**src/rtl/seq_tx.sv**
```systemverilog
// Serial pattern transmitter: loads a pattern word via valid/ready and shifts it
// out MSB-first on a registered bit, optionally repeated, with a done pulse at the end.
module seq_tx #(
   parameter int   WIDTH    = 8,
   parameter int   REP_W    = 4,
   parameter logic IDLE_BIT = 1'b0,
   localparam int  LW       = $clog2(WIDTH + 1)
) (
   input  logic             clock,
   input  logic             reset,
   input  logic [WIDTH-1:0] data_in,
   input  logic [LW-1:0]    len_in,
   input  logic [REP_W-1:0] rep_in,
   input  logic             valid_in,
   output logic             ready_out,
   input  logic             abort,
   output logic             Out,
   output logic             busy,
   output logic             done
);

   localparam int IW = $clog2(WIDTH);

   localparam logic [1:0] S_IDLE  = 2'd0;
   localparam logic [1:0] S_SHIFT = 2'd1;
   localparam logic [1:0] S_DONE  = 2'd2;

   localparam logic [LW-1:0] WIDTH_L = LW'(WIDTH);

   logic [1:0]       state_q, state_d;
   logic [WIDTH-1:0] data_q, data_d;
   logic [IW-1:0]    lenm1_q, lenm1_d;
   logic [IW-1:0]    idx_q, idx_d;
   logic [REP_W-1:0] rep_q, rep_d;
   logic             out_q, out_d;

   logic [LW-1:0]    len_eff;
   logic [IW-1:0]    lenm1_in;
   logic [IW-1:0]    idx_dec;

   // Lengths of 0 or beyond WIDTH fall back to the full word.
   always_comb begin
      len_eff  = (len_in == '0 || len_in > WIDTH_L) ? WIDTH_L : len_in;
      lenm1_in = IW'(len_eff - LW'(1));
      idx_dec  = idx_q - IW'(1);
   end

   always_comb begin
      state_d = state_q;
      data_d  = data_q;
      lenm1_d = lenm1_q;
      idx_d   = idx_q;
      rep_d   = rep_q;
      out_d   = out_q;
      case (state_q)
         S_IDLE: begin
            out_d = IDLE_BIT;
            if (valid_in) begin
               state_d = S_SHIFT;
               data_d  = data_in;
               lenm1_d = lenm1_in;
               idx_d   = lenm1_in;
               rep_d   = rep_in;
               out_d   = data_in[lenm1_in];
            end
         end
         S_SHIFT: begin
            if (abort) begin
               state_d = S_IDLE;
               rep_d   = '0;
               idx_d   = '0;
               out_d   = IDLE_BIT;
            end else if (idx_q != '0) begin
               idx_d = idx_dec;
               out_d = data_q[idx_dec];
            end else if (rep_q != '0) begin
               // Reload from the captured word with no gap cycle between repetitions.
               rep_d = rep_q - REP_W'(1);
               idx_d = lenm1_q;
               out_d = data_q[lenm1_q];
            end else begin
               state_d = S_DONE;
               out_d   = IDLE_BIT;
            end
         end
         S_DONE: begin
            state_d = S_IDLE;
            out_d   = IDLE_BIT;
         end
         default: begin
            state_d = S_IDLE;
            out_d   = IDLE_BIT;
         end
      endcase
   end

   always_ff @(posedge clock or negedge reset) begin
      if (!reset) begin
         state_q <= S_IDLE;
         data_q  <= '0;
         lenm1_q <= '0;
         idx_q   <= '0;
         rep_q   <= '0;
         out_q   <= IDLE_BIT;
      end else begin
         state_q <= state_d;
         data_q  <= data_d;
         lenm1_q <= lenm1_d;
         idx_q   <= idx_d;
         rep_q   <= rep_d;
         out_q   <= out_d;
      end
   end

   assign Out       = out_q;
   assign busy      = (state_q == S_SHIFT);
   assign done      = (state_q == S_DONE);
   assign ready_out = (state_q == S_IDLE);

endmodule
```
**config.mk**
```make
export PLATFORM = asap7
export DESIGN_NAME = seq_tx
export DESIGN_NICKNAME = d
export VERILOG_FILES = /design/src/rtl/seq_tx.sv
export SDC_FILE = /design/constraint.sdc
export NUM_CORES = 1
export LEC_CHECK = 0
export BUFFER_PORTS_ARGS = -buffer_cell BUFx2_ASAP7_75t_R
export CAP_MARGIN = 20
export CORE_ASPECT_RATIO = 1.1
export CORE_MARGIN = 1.2
export CORE_UTILIZATION = 33
export CORNER = BC
export CTS_CLUSTER_SIZE = 10
export DETAILED_ROUTE_END_ITERATION = 8
export SLEW_MARGIN = 10
export SYNTH_ARGS = -nofsm -noshare
export SYNTH_HDL_FRONTEND = slang
export SYNTH_SLANG_ARGS = --single-unit
```
**constraint.sdc**
```tcl
# times in ps, capacitances in fF
create_clock -name clock -period 180 [get_ports clock]
set_input_delay 36 -clock clock [delete_from_list [all_inputs] [get_ports clock]]
set_output_delay 36 -clock clock [all_outputs]
set_load 2 [all_outputs]
```
-- Word level (Yosys, flattened, before mapping)
Cells that the tools add are included.
- $add $sub $neg: 3
- magnitude comparators: 4
- equality and inequality tests: 7
- muxes and demuxes: 27
- reduce and logical (&&, ||, !) cells: 10
- operator list (kind ; number):
    $mux W4 ; 4
    $mux W3 ; 5
    $lt A3 B4 Y1 const B ; 3
    $bmux W1 S3 ; 3
    $mux W2 ; 4
    $pmux W4 S2 ; 1
    $mux W1 ; 7
    $ne A3 B3 Y1 const B ; 2
    $pmux W3 S2 ; 1
    $reduce_and A3 Y1 ; 2
    $sub A3 B1 Y3 const B ; 2
    $gt A4 B4 Y1 const B ; 1
    $logic_not A4 Y1 ; 1
    $ne A4 B2 Y1 const B ; 1
    $pmux W2 S2 ; 1
    $reduce_and A4 Y1 ; 1
    $reduce_bool A4 Y1 ; 1
    $sub A4 B1 Y4 const B ; 1
    $ne A3 B2 Y1 const B ; 1
    $reduce_bool A3 Y1 ; 1
    $eq A2 B1 Y1 const B ; 1
    $eq A2 B2 Y1 const B ; 1
    $logic_not A2 Y1 ; 1
    $ne A2 B2 Y1 const B ; 1
    other kinds (4) ; 4
- register bits after elaboration: 21
- logic and storage cells: 57

-- Longest topological paths before layout
Gate-level depths: netlist of the first run.
- depth in word-level cells: 8
- depth in mapped cells: 7
- mapped depth without buffers: 5

-- Least setup slack after synthesis of the first run
Ideal clock, no wire load.
- path type: register to register
- start point: reg state_q[0]
- end point: reg idx_q[1]
- setup time: 15.3 ps
- arrival time: 170.3 ps
- required time: 164.7 ps
- setup slack: -5.6 ps
- cell stages (with the launch flop): 8
- path buffers: 2
- period minus slack after synthesis: 185.6 ps
- cell sequence: DFFASRHQNx1 > INVx1 > AND3x1 > BUFx2 > AO221x1 > BUFx6f > AOI221x1 > AOI21x1
- longest elaborated chain between the ends: 3
- elaborated cells on any way between the ends: 7
- classes of those cells: 3 x eq/ne; 1 x mux; 3 x reduce/logical
- RTL lines (what ; line ; RTL):
    from (decl) ; 30 ; logic [1:0] state_q, state_d;
    from (signal assigned) ; 106 ; state_q <= state_d;
    $eq A2 B1 Y1 or $logic_not A2 Y1 (tied branches) ; 55 ; case (state_q)
    $ne A4 B2 Y1 (no line) (tied with other cells) ; - ;
    $reduce_and A3 Y1 (no line) ; - ;
    to (signal assigned) ; 109 ; idx_q <= idx_d;
    to (decl) ; 33 ; logic [IW-1:0] idx_q, idx_d;
Several ways; a longest one is shown, not always the timed one.
A chain may end at the register's enable or synchronous reset.

-- Worst setup path in the final report of the first run
- start point: reg state_q[1]
- end point: out done
- longest elaborated chain between the ends: 1
- RTL lines (what ; line ; RTL):
    $eq A2 B2 Y1 ; 117 ; assign done = (state_q == S_DONE);
    to (decl) ; 19 ; output logic done
No other way between the ends.

==> results of run 1 <==
worst max-delay path by stage:
stage | startpoint | end | slack (ps)
floorplan | rep_q[0] | idx_q[1] | -2
global placement | idx_q[0] | Out | 8
detailed placement | idx_q[0] | Out | 7
CTS | state_q[1] | busy | 0.3
global route | state_q[1] | busy | -0.8
finish | state_q[1] | done | 6
state kept, by name, indices dropped and copies added (netlist names):
name / count
rep_q: 4
idx_q: 3
state_q: 2
Out: 1
data_q: 8
lenm1_q: 3
repair_timing:
item / 4_1_cts / 5_1_grt
setup buffers: 1 / 2
endpoints found under the hold margin: 0 / 0
pin swaps: 0 / 1
setup endpoints to repair: 1 / 3
resized for setup: 0 / 3
metrics by stage:
stage / worst slack (ps) / cell area, um^2
2_1_floorplan: -1.67 / 21.9
3_3_place_gp: 8.13 / 25.7
3_5_place_dp: 7.28 / 25.7
4_1_cts: 0.303 / 26.1
5_1_grt: -0.775 / 26.3
6_report: 5.55 / 26.3
cells in the final DEF (no fill, tap or decap), types with 5 or more instances in the layout:
master	n
OAI21x1	5
DFFASRHQNx1	21
OA211x2	5
AO21x1	16
BUFx2	26
TIEHIx1	21
NOR2x1	7
INVx1	18
NAND2x1	9
OA21x2	11
BUFx3	17
AND2x2	10
OR3x1	8
power groups by stage:
stage	Combinational, mW	Sequential (mW)	Clock [mW]
detailed placement	0.414	0.299	0
CTS	0.416	0.294	0.0855
floorplan	0.342	0.291	0
global route	0.445	0.298	0.0909
finish	0.424	0.292	0.0842
global placement	0.413	0.298	0
cell type report:
cell class | instances | area, um^2
tie cells | 21 | 0.919
multi-input cells | 108 | 11.1
well taps | 60 | 1.75
inverters | 22 | 1.02
repair buffers | 40 | 3.24
flip-flops and latches | 21 | 7.96
clock buffers | 4 | 0.292
fillers | 338 | 34.9
cell families (layout without fill, tap and decap cells):
family          Yosys count  count (layout)
other cells               1              21
buf+inv                  32              66
xor+xnor                  1               1
compound gates           53              53
simple gates             54              54
flops                    21              21
per-layer routing:
| layer | vias up | track usage (%) | routed length (um) |
|---|---|---|---|
| M7 | - | 0 | 0 |
| M3 | 58 | 10.3 | 211 |
| M2 | 924 | 12.2 | 188 |
| M4 | 9 | 1.74 | 31 |
| M6 | 0 | 0 | 0 |
| M1 | 644 | - | - |
| M5 | 0 | 1.52 | 10 |
==> out/results.txt, run 1 <==
Compound-Gate Fraction of Synth Area = 27.7%
Gr usage total = 5.29%
Clock latency at the later pin of the worst-skew pair = 35 ps
Reg clk slew, reported paths = 27 ps
N_diodes = 0
Largest net degree at the start of global routing = 22
Worst min path class = primary input to asynchronous set/reset pin
Simple-Gate Fraction of Synth Area = 24.4%
Number of cell rows = 30
Sw Pwr = 317 uW
Leakage = 13.2 nW
Syn_area_per_cell = 0.130 um^2
Top cell type's share of synthesized area = 37.9%
Initial drt markers = 43
Logic gate share of total power = 53.0%
Ratio of cells with drive above 1 in the final layout = 37.5%
Internal power component = 484 uW
Adder-cell share of the synthesized area = 0%
Placer Congestion = 0.544
TritonCTS Sinks = 21
Sw Ratio = 39.6%
Hold_buf cts = 0
Worst-Margin Slew = 72.6 ps
Post-Route WL = 442 um
Final Hold Vio Count = 0
Clock Power Share = 10.5%
Clk buf depth = 2
Via count = 1635
CP Depth = 4
Post-route antenna net violation count = 0
Util after Layout = 43.0%
Worst Path Buf+Inv = 3
Maximum vdd drop = 5.18 mV
Number of max-cap violations = 0
#FFs+latches synth = 21
Dpl hpwl = 342 um
Slowest cell on the critical path = DFFASRHQNx1
Crit-path leading delay family = flip-flops
# H-tree levels = 1
Status = complete, no violations
R2r endpoint = Out
Die span in y = 10.8 um
Synth cell types = 31
Final Critical Period = 174 ps
Gr ovfl total = 0
Worst-path fanout max = 3
First-pass DRT Iterations = 2
R2r setup slk = 6 ps
Worst setup SP type = register
Total Power = 801 uW
Cell area after synthesis = 21.0 um^2
Combinational family with the most area after synthesis = compound AO/OA/AOI/OAI gates
Post-synth top cells = 21 x DFFASRHQNx1, 21 x INVx1, 16 x AO21x1
CTS tree = built
Required @ worst endpoint = 144 ps
Synth Instances = 162
DR vias/cell = 5.92
Die Area = 108 um^2
WHS = 5.16 ps
Cts bufs inserted = 3
Synth-to-Final Area Change = 25.2%
Ports = 24
Slew headroom = 77.3%
Worst path max stage delay = 49 ps
Crit path DAT = 138 ps
F_max = 5.73 GHz
Unrepaired setup endpoints after global routing = yes
Slew Limit Fails = 0
Critical Path Sink Type = output pin
Final non-filler cell total = 276
XOR/XNOR Fraction of Synth Area = 0.833%
Asr flop ratio synth = 100%
Ys Warns = 1
Die W = 10.0 um
First-pass GRT wire length = 725 um
Starting Density = 34.3%
Final Setup Violations = 0
Root buffer selected by CTS = BUFx2
FF-to-FF Start = idx_q[2]
CP Cell Sequence = BUFx3 > INVx2 > AND2x2 > BUFx2
Pwr Density = 30500 mW/mm^2
Placed insts = 269
Cell taking the most area after synthesis = DFFASRHQNx1
Sequential area share after synthesis = 37.9%
Largest cells by area after synthesis = DFFASRHQNx1 38%, AO21x1 6.7%, OA21x2 5.3%
Post-synth top flop = DFFASRHQNx1
Fin Clk Skew = 3.21 ps
Path depth of the worst reg2reg path = 6
Vias in the first global route = 1497
Wire per inst = 1.60 um
Core footprint = 61.2 um^2
Crit Path Class = register to output pin
Final critical-path share of the clock period = 96.9%
Sequential share of power = 36.5%
Fin Setup TNS = 0 ps
Port Buffers = 23
DRC errors left = 0
Layout Nets = 237
No activity file was read; power rests on OpenSTA's default activity.
==> inputs of run 2 (changes only) <==
==> constraint.sdc (replaced) <==
# times in ps, capacitances in fF
create_clock -name clock -period 180 [get_ports clock]
set_input_delay 27 -clock clock [delete_from_list [all_inputs] [get_ports clock]]
set_output_delay 27 -clock clock [all_outputs]
set_load 2 [all_outputs]
==> run 2 against run 1 <==
Net effect: total power fell by 1.2%; setup slack better by 2.1 ps; flip-flop and latch count is the same; cell count unchanged; count of clock-buffer cells in the layout did not move; highest routed layer unchanged.
==> out/results.txt, run 2 (synthesis gave the netlist of run 1 again) <==
TritonCTS Sinks = 21 (unchanged)
Post-Route WL = 428 um (-3.2%)
Status = complete, no violations
Cts bufs inserted = 3 (unchanged)
Final non-filler cell total = 276 (unchanged)
Ports = 24 (unchanged)
Clk buf depth = 2 (unchanged)
Reg clk slew, reported paths = 26 ps (about the same)
Crit Path Class = register to register
Placed insts = 270 (+0.37%)
Worst-path fanout max = 4 (+1)
WL M2 = 189 um (+0.53%)
Unrepaired setup endpoints after global routing = no
Port Buffers = 23 (unchanged)
Final Critical Period = 172 ps (-2.06 ps)
# H-tree levels = 1 (unchanged)
Fill count = 344 (+1.8%)
Most common cell after layout, fill and taps aside = BUFx2
Clock latency at the later pin of the worst-skew pair = 34 ps (about the same)
Gr usage total = 5.13% (-0.16 points)
Die Area = 108 um^2 (unchanged)
M3 Wirelength = 205 um (-2.8%)
Worst min path class = primary input to register
Final Hold Vio Count = 0 (unchanged)
F_max = 5.80 GHz (+1.2%)
Vias in the first global route = 1568 (+4.7%)
Worst setup SP type = register
DR vias/cell = 5.89 (-0.55%)
Most frequent cells in the layout = 28 x BUFx2, 21 x DFFASRHQNx1, 21 x TIEHIx1
Fin Clk Skew = 2.53 ps (-0.684 ps)
Gr ovfl total = 0 (unchanged)
Initial drt markers = 24 (-44%)
Placer Congestion = 0.540 (-0.74%)
Largest net degree at the start of global routing = 22 (unchanged)
Hold path depth = 2
WHS = 3.01 ps (-2.15 ps)
Slew headroom = 77.3% (about the same)
Post-route antenna net violation count = 0 (unchanged)
Slew Limit Fails = 0 (unchanged)
Path depth of the worst reg2reg path = 5 (-1)
Starting Density = 34.3% (unchanged)
Worst-Margin Slew = 72.6 ps (+0.0211 ps)
Register name with the most flops = data_q
R2r setup slk = 8 ps (+2 ps)
Number of max-cap violations = 0 (unchanged)
Worst hold path startpoint = data_in[0]
R2r endpoint = idx_q[1]
Top flop regs = data_q x8, rep_q x4
Max reg flops = 8 (unchanged)
WHS Endpoint = data_q[0]
Layout Nets = 237 (unchanged)
N_diodes = 0 (unchanged)
Root buffer selected by CTS = BUFx2
M4 WL = 26 um (-16%)
Die span in y = 10.8 um (unchanged)
DRC errors left = 0 (unchanged)
First-pass DRT Iterations = 2 (unchanged)
Critical Path Sink Type = register
Via count = 1626 (-0.55%)
FF-to-FF Start = rep_q[1]
CP Launch Point = rep_q[1]
Number of cell rows = 30 (unchanged)
Leakage = 13.1 nW (-0.71%)
CTS tree = built
Die W = 10.0 um (unchanged)
Final Setup Violations = 0 (unchanged)
Register Area = 7.96 um^2 (unchanged)
Dpl hpwl = 342 um (unchanged)
Required @ worst endpoint = 202 ps (+58 ps)
Ratio of cells with drive above 1 in the final layout = 36.6% (-0.93 points)
Synth-to-Final Area Change = 24.9%
Maximum vdd drop = 4.95 mV (-4.4%)
Core footprint = 61.2 um^2 (unchanged)
Wire per inst = 1.55 um (-3.2%)
Multi-input gate area = 11.1 um^2 (unchanged)
Final critical-path share of the clock period = 95.8% (-1.1 points)
First-pass GRT wire length = 713 um (-1.7%)
Pwr Density = 30200 mW/mm^2 (-0.93%)
Crit path DAT = 194 ps (+56 ps)
-- run 2: changes by cell type in the layout (fill, tap and decap cells not counted) --
cell and delta:
BUFx2 +2, BUFx3 -2, INVx1 +2, INVx2 -2
-- run 2: worst max-delay path by stage --
stage / cells after the start / to / slack [ps]
finish: 5 / idx_q[1] / 8
floorplan: 7 / idx_q[1] / -2
CTS: 4 / busy / 2
global route: 5 / idx_q[1] / 0.8
global placement: 5 / Out / 13
detailed placement: 5 / Out / 12
-- run 2: worst max-delay path, cell delays in order, from the launching register on --
cell and delay [ps]:
DFFASRHQNx1 48, AND4x1 27, AND4x1 27, AO221x1 29, AOI221x1 16, AOI21x1 12
-- run 2: power by group --
group / internal (mW) / switching [mW] / total [mW]
logic: 0.213 / 0.206 / 0.419
registers: 0.236 / 0.0535 / 0.290
clock network: 0.0298 / 0.0531 / 0.0830
-- run 2: cell type report --
cell class / instances / area share (%)
flip-flops and latches: 21 / 30.3
multi-input cells: 108 / 42.4
inverters: 22 / 3.78
tie cells: 21 / 3.50
repair buffers: 40 / 12.2
clock buffers: 4 / 1.11
well taps: 60 / 6.67
-- run 2: stage by stage --
stage               cell area, um^2  power (mW)  setup TNS, ps  util [%]  worst slack, ps
global placement               25.8       0.712              0      42.1             12.6
global route                   26.2       0.823              0      42.9            0.812
finish                         26.2       0.792              0      42.9             7.61
CTS                            26.2       0.794              0      42.7             1.73
floorplan                      21.9       0.633          -1.67         -            -1.67
detailed placement             25.8       0.713              0      42.1             12.3
-- run 2: repair_timing --
item,CTS,global route
hold buffers,1,0
gates resized for setup,0,0
setup buffers,0,1
hold endpoints to repair,11,0
setup endpoints to repair,0,1
-- run 2: metal layers --
metal	global-route usage, %	up-vias	share of wire (%)
M6	0	0	0
M7	0	-	0
M1	-	644	-
M2	11.7	920	44
M4	1.71	8	6.1
M5	1.08	0	1.4
M3	10.3	54	48
==> inputs of run 3 (changes only) <==
Settings changed: ABC_AREA from default to 0, SETUP_SLACK_MARGIN from default to 15.0.
==> run 3 against run 2 <==
Net effect: flip-flop and latch count did not move; first-iteration DRC count rose by 100%; sequential power fell by 2%; hold slack got worse by 0.31 ps; critical path type unchanged.
==> out/results.txt, run 3 (synthesis gave the netlist of run 1 again) <==
Dpl hpwl = 336 um (-1.8%)
Final non-filler cell total = 284 (+2.9%)
Gr ovfl total = 0 (unchanged)
Most frequent cells in the layout = 26 x BUFx2, 21 x DFFASRHQNx1, 21 x TIEHIx1
Critical Path Sink Type = register
Worst setup SP type = register
Crit path DAT = 197 ps (+3 ps)
Sw Ratio = 38.4% (-1.1 points)
Final Critical Period = 173 ps (+0.622 ps)
Final critical-path share of the clock period = 96.1% (+0.35 points)
Number of cell rows = 30 (unchanged)
Fin Setup TNS = 0 ps (unchanged)
Worst min path class = primary input to register
Max reg flops = 8 (unchanged)
First-pass DRT Iterations = 2 (unchanged)
Post-route antenna net violation count = 0 (unchanged)
Die Area = 108 um^2 (unchanged)
Gr usage total = 5.25% (+0.12 points)
Crit Path Class = register to register
Clk buf depth = 2 (unchanged)
Internal power component = 522 uW (+9.0%)
Cts bufs inserted = 3 (unchanged)
Placer Congestion = 0.498 (-7.9%)
DR vias/cell = 5.87 (-0.43%)
Port Buffers = 23 (unchanged)
Final Setup Violations = 0 (unchanged)
First-pass GRT wire length = 714 um (+0.14%)
Util after Layout = 44.6% (+1.8 points)
Path depth of the worst reg2reg path = 5 (unchanged)
Hold path depth = 2 (unchanged)
Die W = 10.0 um (unchanged)
Slew headroom = 78.5% (+1.1 points)
Worst-Margin Slew = 68.9 ps (-3.62 ps)
Most common cell after layout, fill and taps aside = BUFx2
Synth-to-Final Area Change = 30.1%
# H-tree levels = 1 (unchanged)
Largest net degree at the start of global routing = 22 (unchanged)
Clock latency at the later pin of the worst-skew pair = 35 ps (about the same)
Starting Density = 34.3% (unchanged)
DRC errors left = 0 (unchanged)
Post-Route WL = 436 um (+1.9%)
Core footprint = 61.2 um^2 (unchanged)
Reg clk slew, reported paths = 26 ps (about the same)
Worst-path fanout max = 7 (+3)
Sw Pwr = 325 uW (+3.8%)
Number of max-cap violations = 0 (unchanged)
Leakage = 14.0 nW (+7.3%)
Ports = 24 (unchanged)
Sequential share of power = 33.6% (-3.0 points)
Via count = 1666 (+2.5%)
Register name with the most flops = data_q
Final Hold Vio Count = 0 (unchanged)
Placed insts = 268 (-0.74%)
TritonCTS Sinks = 21 (unchanged)
Layout Nets = 245 (+3.4%)
Root buffer selected by CTS = BUFx2
Initial drt markers = 49 (+100%)
Status = complete, no violations
Clock Power Share = 9.8% (-0.7 points)
Required @ worst endpoint = 204 ps (+3 ps)
Maximum vdd drop = 4.99 mV (+0.76%)
Unrepaired setup endpoints after global routing = yes
Wire per inst = 1.54 um (-1.0%)
Logic gate share of total power = 56.6% (+3.7 points)
Pwr Density = 31000 mW/mm^2 (+2.7%)
Fin Clk Skew = 2.55 ps (+0.0218 ps)
Top flop regs = data_q x8, rep_q x4
Die span in y = 10.8 um (unchanged)
CTS tree = built
F_max = 5.78 GHz (-0.36%)
Ratio of cells with drive above 1 in the final layout = 40.2% (+3.6 points)
N_diodes = 0 (unchanged)
Vias in the first global route = 1522 (-2.9%)
Slew Limit Fails = 0 (unchanged)
run 3: changes by cell type in the layout (fill, tap and decap cells not counted), sizes merged:
cell,change
BUF,+8
run 3: worst paths after layout:
path	startpoint	to	slack, ps
worst max-delay path	state_q[1]	rep_q[0]	7
worst min-delay path	data_in[0]	data_q[0]	3
worst max register to register	state_q[1]	rep_q[0]	7
worst min register to register	rep_q[3]	rep_q[3]	48
max in group asynchronous	reset	data_q[3]	155
min in group asynchronous	reset	state_q[0]	9
run 3: area by class of cell:
| cell class | instances | area (um^2) |
|---|---|---|
| sequential | 21 | 7.96 |
| timing repair buffer | 48 | 4.26 |
| multi-input combinational | 108 | 11.2 |
| tap | 60 | 1.75 |
| inverter | 22 | 1.01 |
| fill | 324 | 33.9 |
| clock buffer | 4 | 0.292 |
| tie | 21 | 0.919 |
run 3: metrics by stage:
| stage | total power [mW] | setup WS, ps | cell area [um^2] | hold WS, ps |
|---|---|---|---|---|
| final | 0.847 | 6.99 | 27.3 | 2.70 |
| after global routing | 0.881 | 0.288 | 27.3 | 0.721 |
| after CTS | 0.826 | 7.87 | 26.8 | 2.73 |
| after detailed placement | 0.711 | 5.38 | 25.7 | 38.1 |
| after global placement | 0.710 | 7.36 | 25.7 | 38.2 |
| after floorplan | 0.635 | -1.67 | 22.0 | 10.1 |
run 3: layer usage:
layer / wire (um) / GRT usage [%] / share of wire, % / vias to the layer above
M5: 10 / 1.36 / 2.3 / 0
M2: 168 / 11.4 / 39 / 927
M7: 0 / 0 / 0 / -
M1: - / - / - / 660
M6: 0 / 0 / 0 / 0
M4: 33 / 1.71 / 7.6 / 11
M3: 224 / 10.9 / 51 / 68
run 3: what timing repair did:
item                                   4_1_cts  5_1_grt
setup buffers                                7        4
hold buffers                                 1        0
gates cloned                                 0        0
pin swaps                                    3        2
setup endpoints to repair                   12       12
gates resized for setup                      7        4
endpoints found under the hold margin       15        0
run 3: power groups by stage:
stage	logic, mW	clock network (mW)	registers (mW)
2_1_floorplan	0.345	0	0.291
3_3_place_gp	0.411	0	0.300
3_5_place_dp	0.411	0	0.299
4_1_cts	0.454	0.0843	0.288
5_1_grt	0.503	0.0897	0.289
6_report	0.479	0.0831	0.285
run 3: critical path: stages, from the launching register on:
cell	delay, ps
DFFASRHQNx1	62
INVx1	16
OR3x2	29
OA21x2	28
NAND2x1	11
OA21x2	17
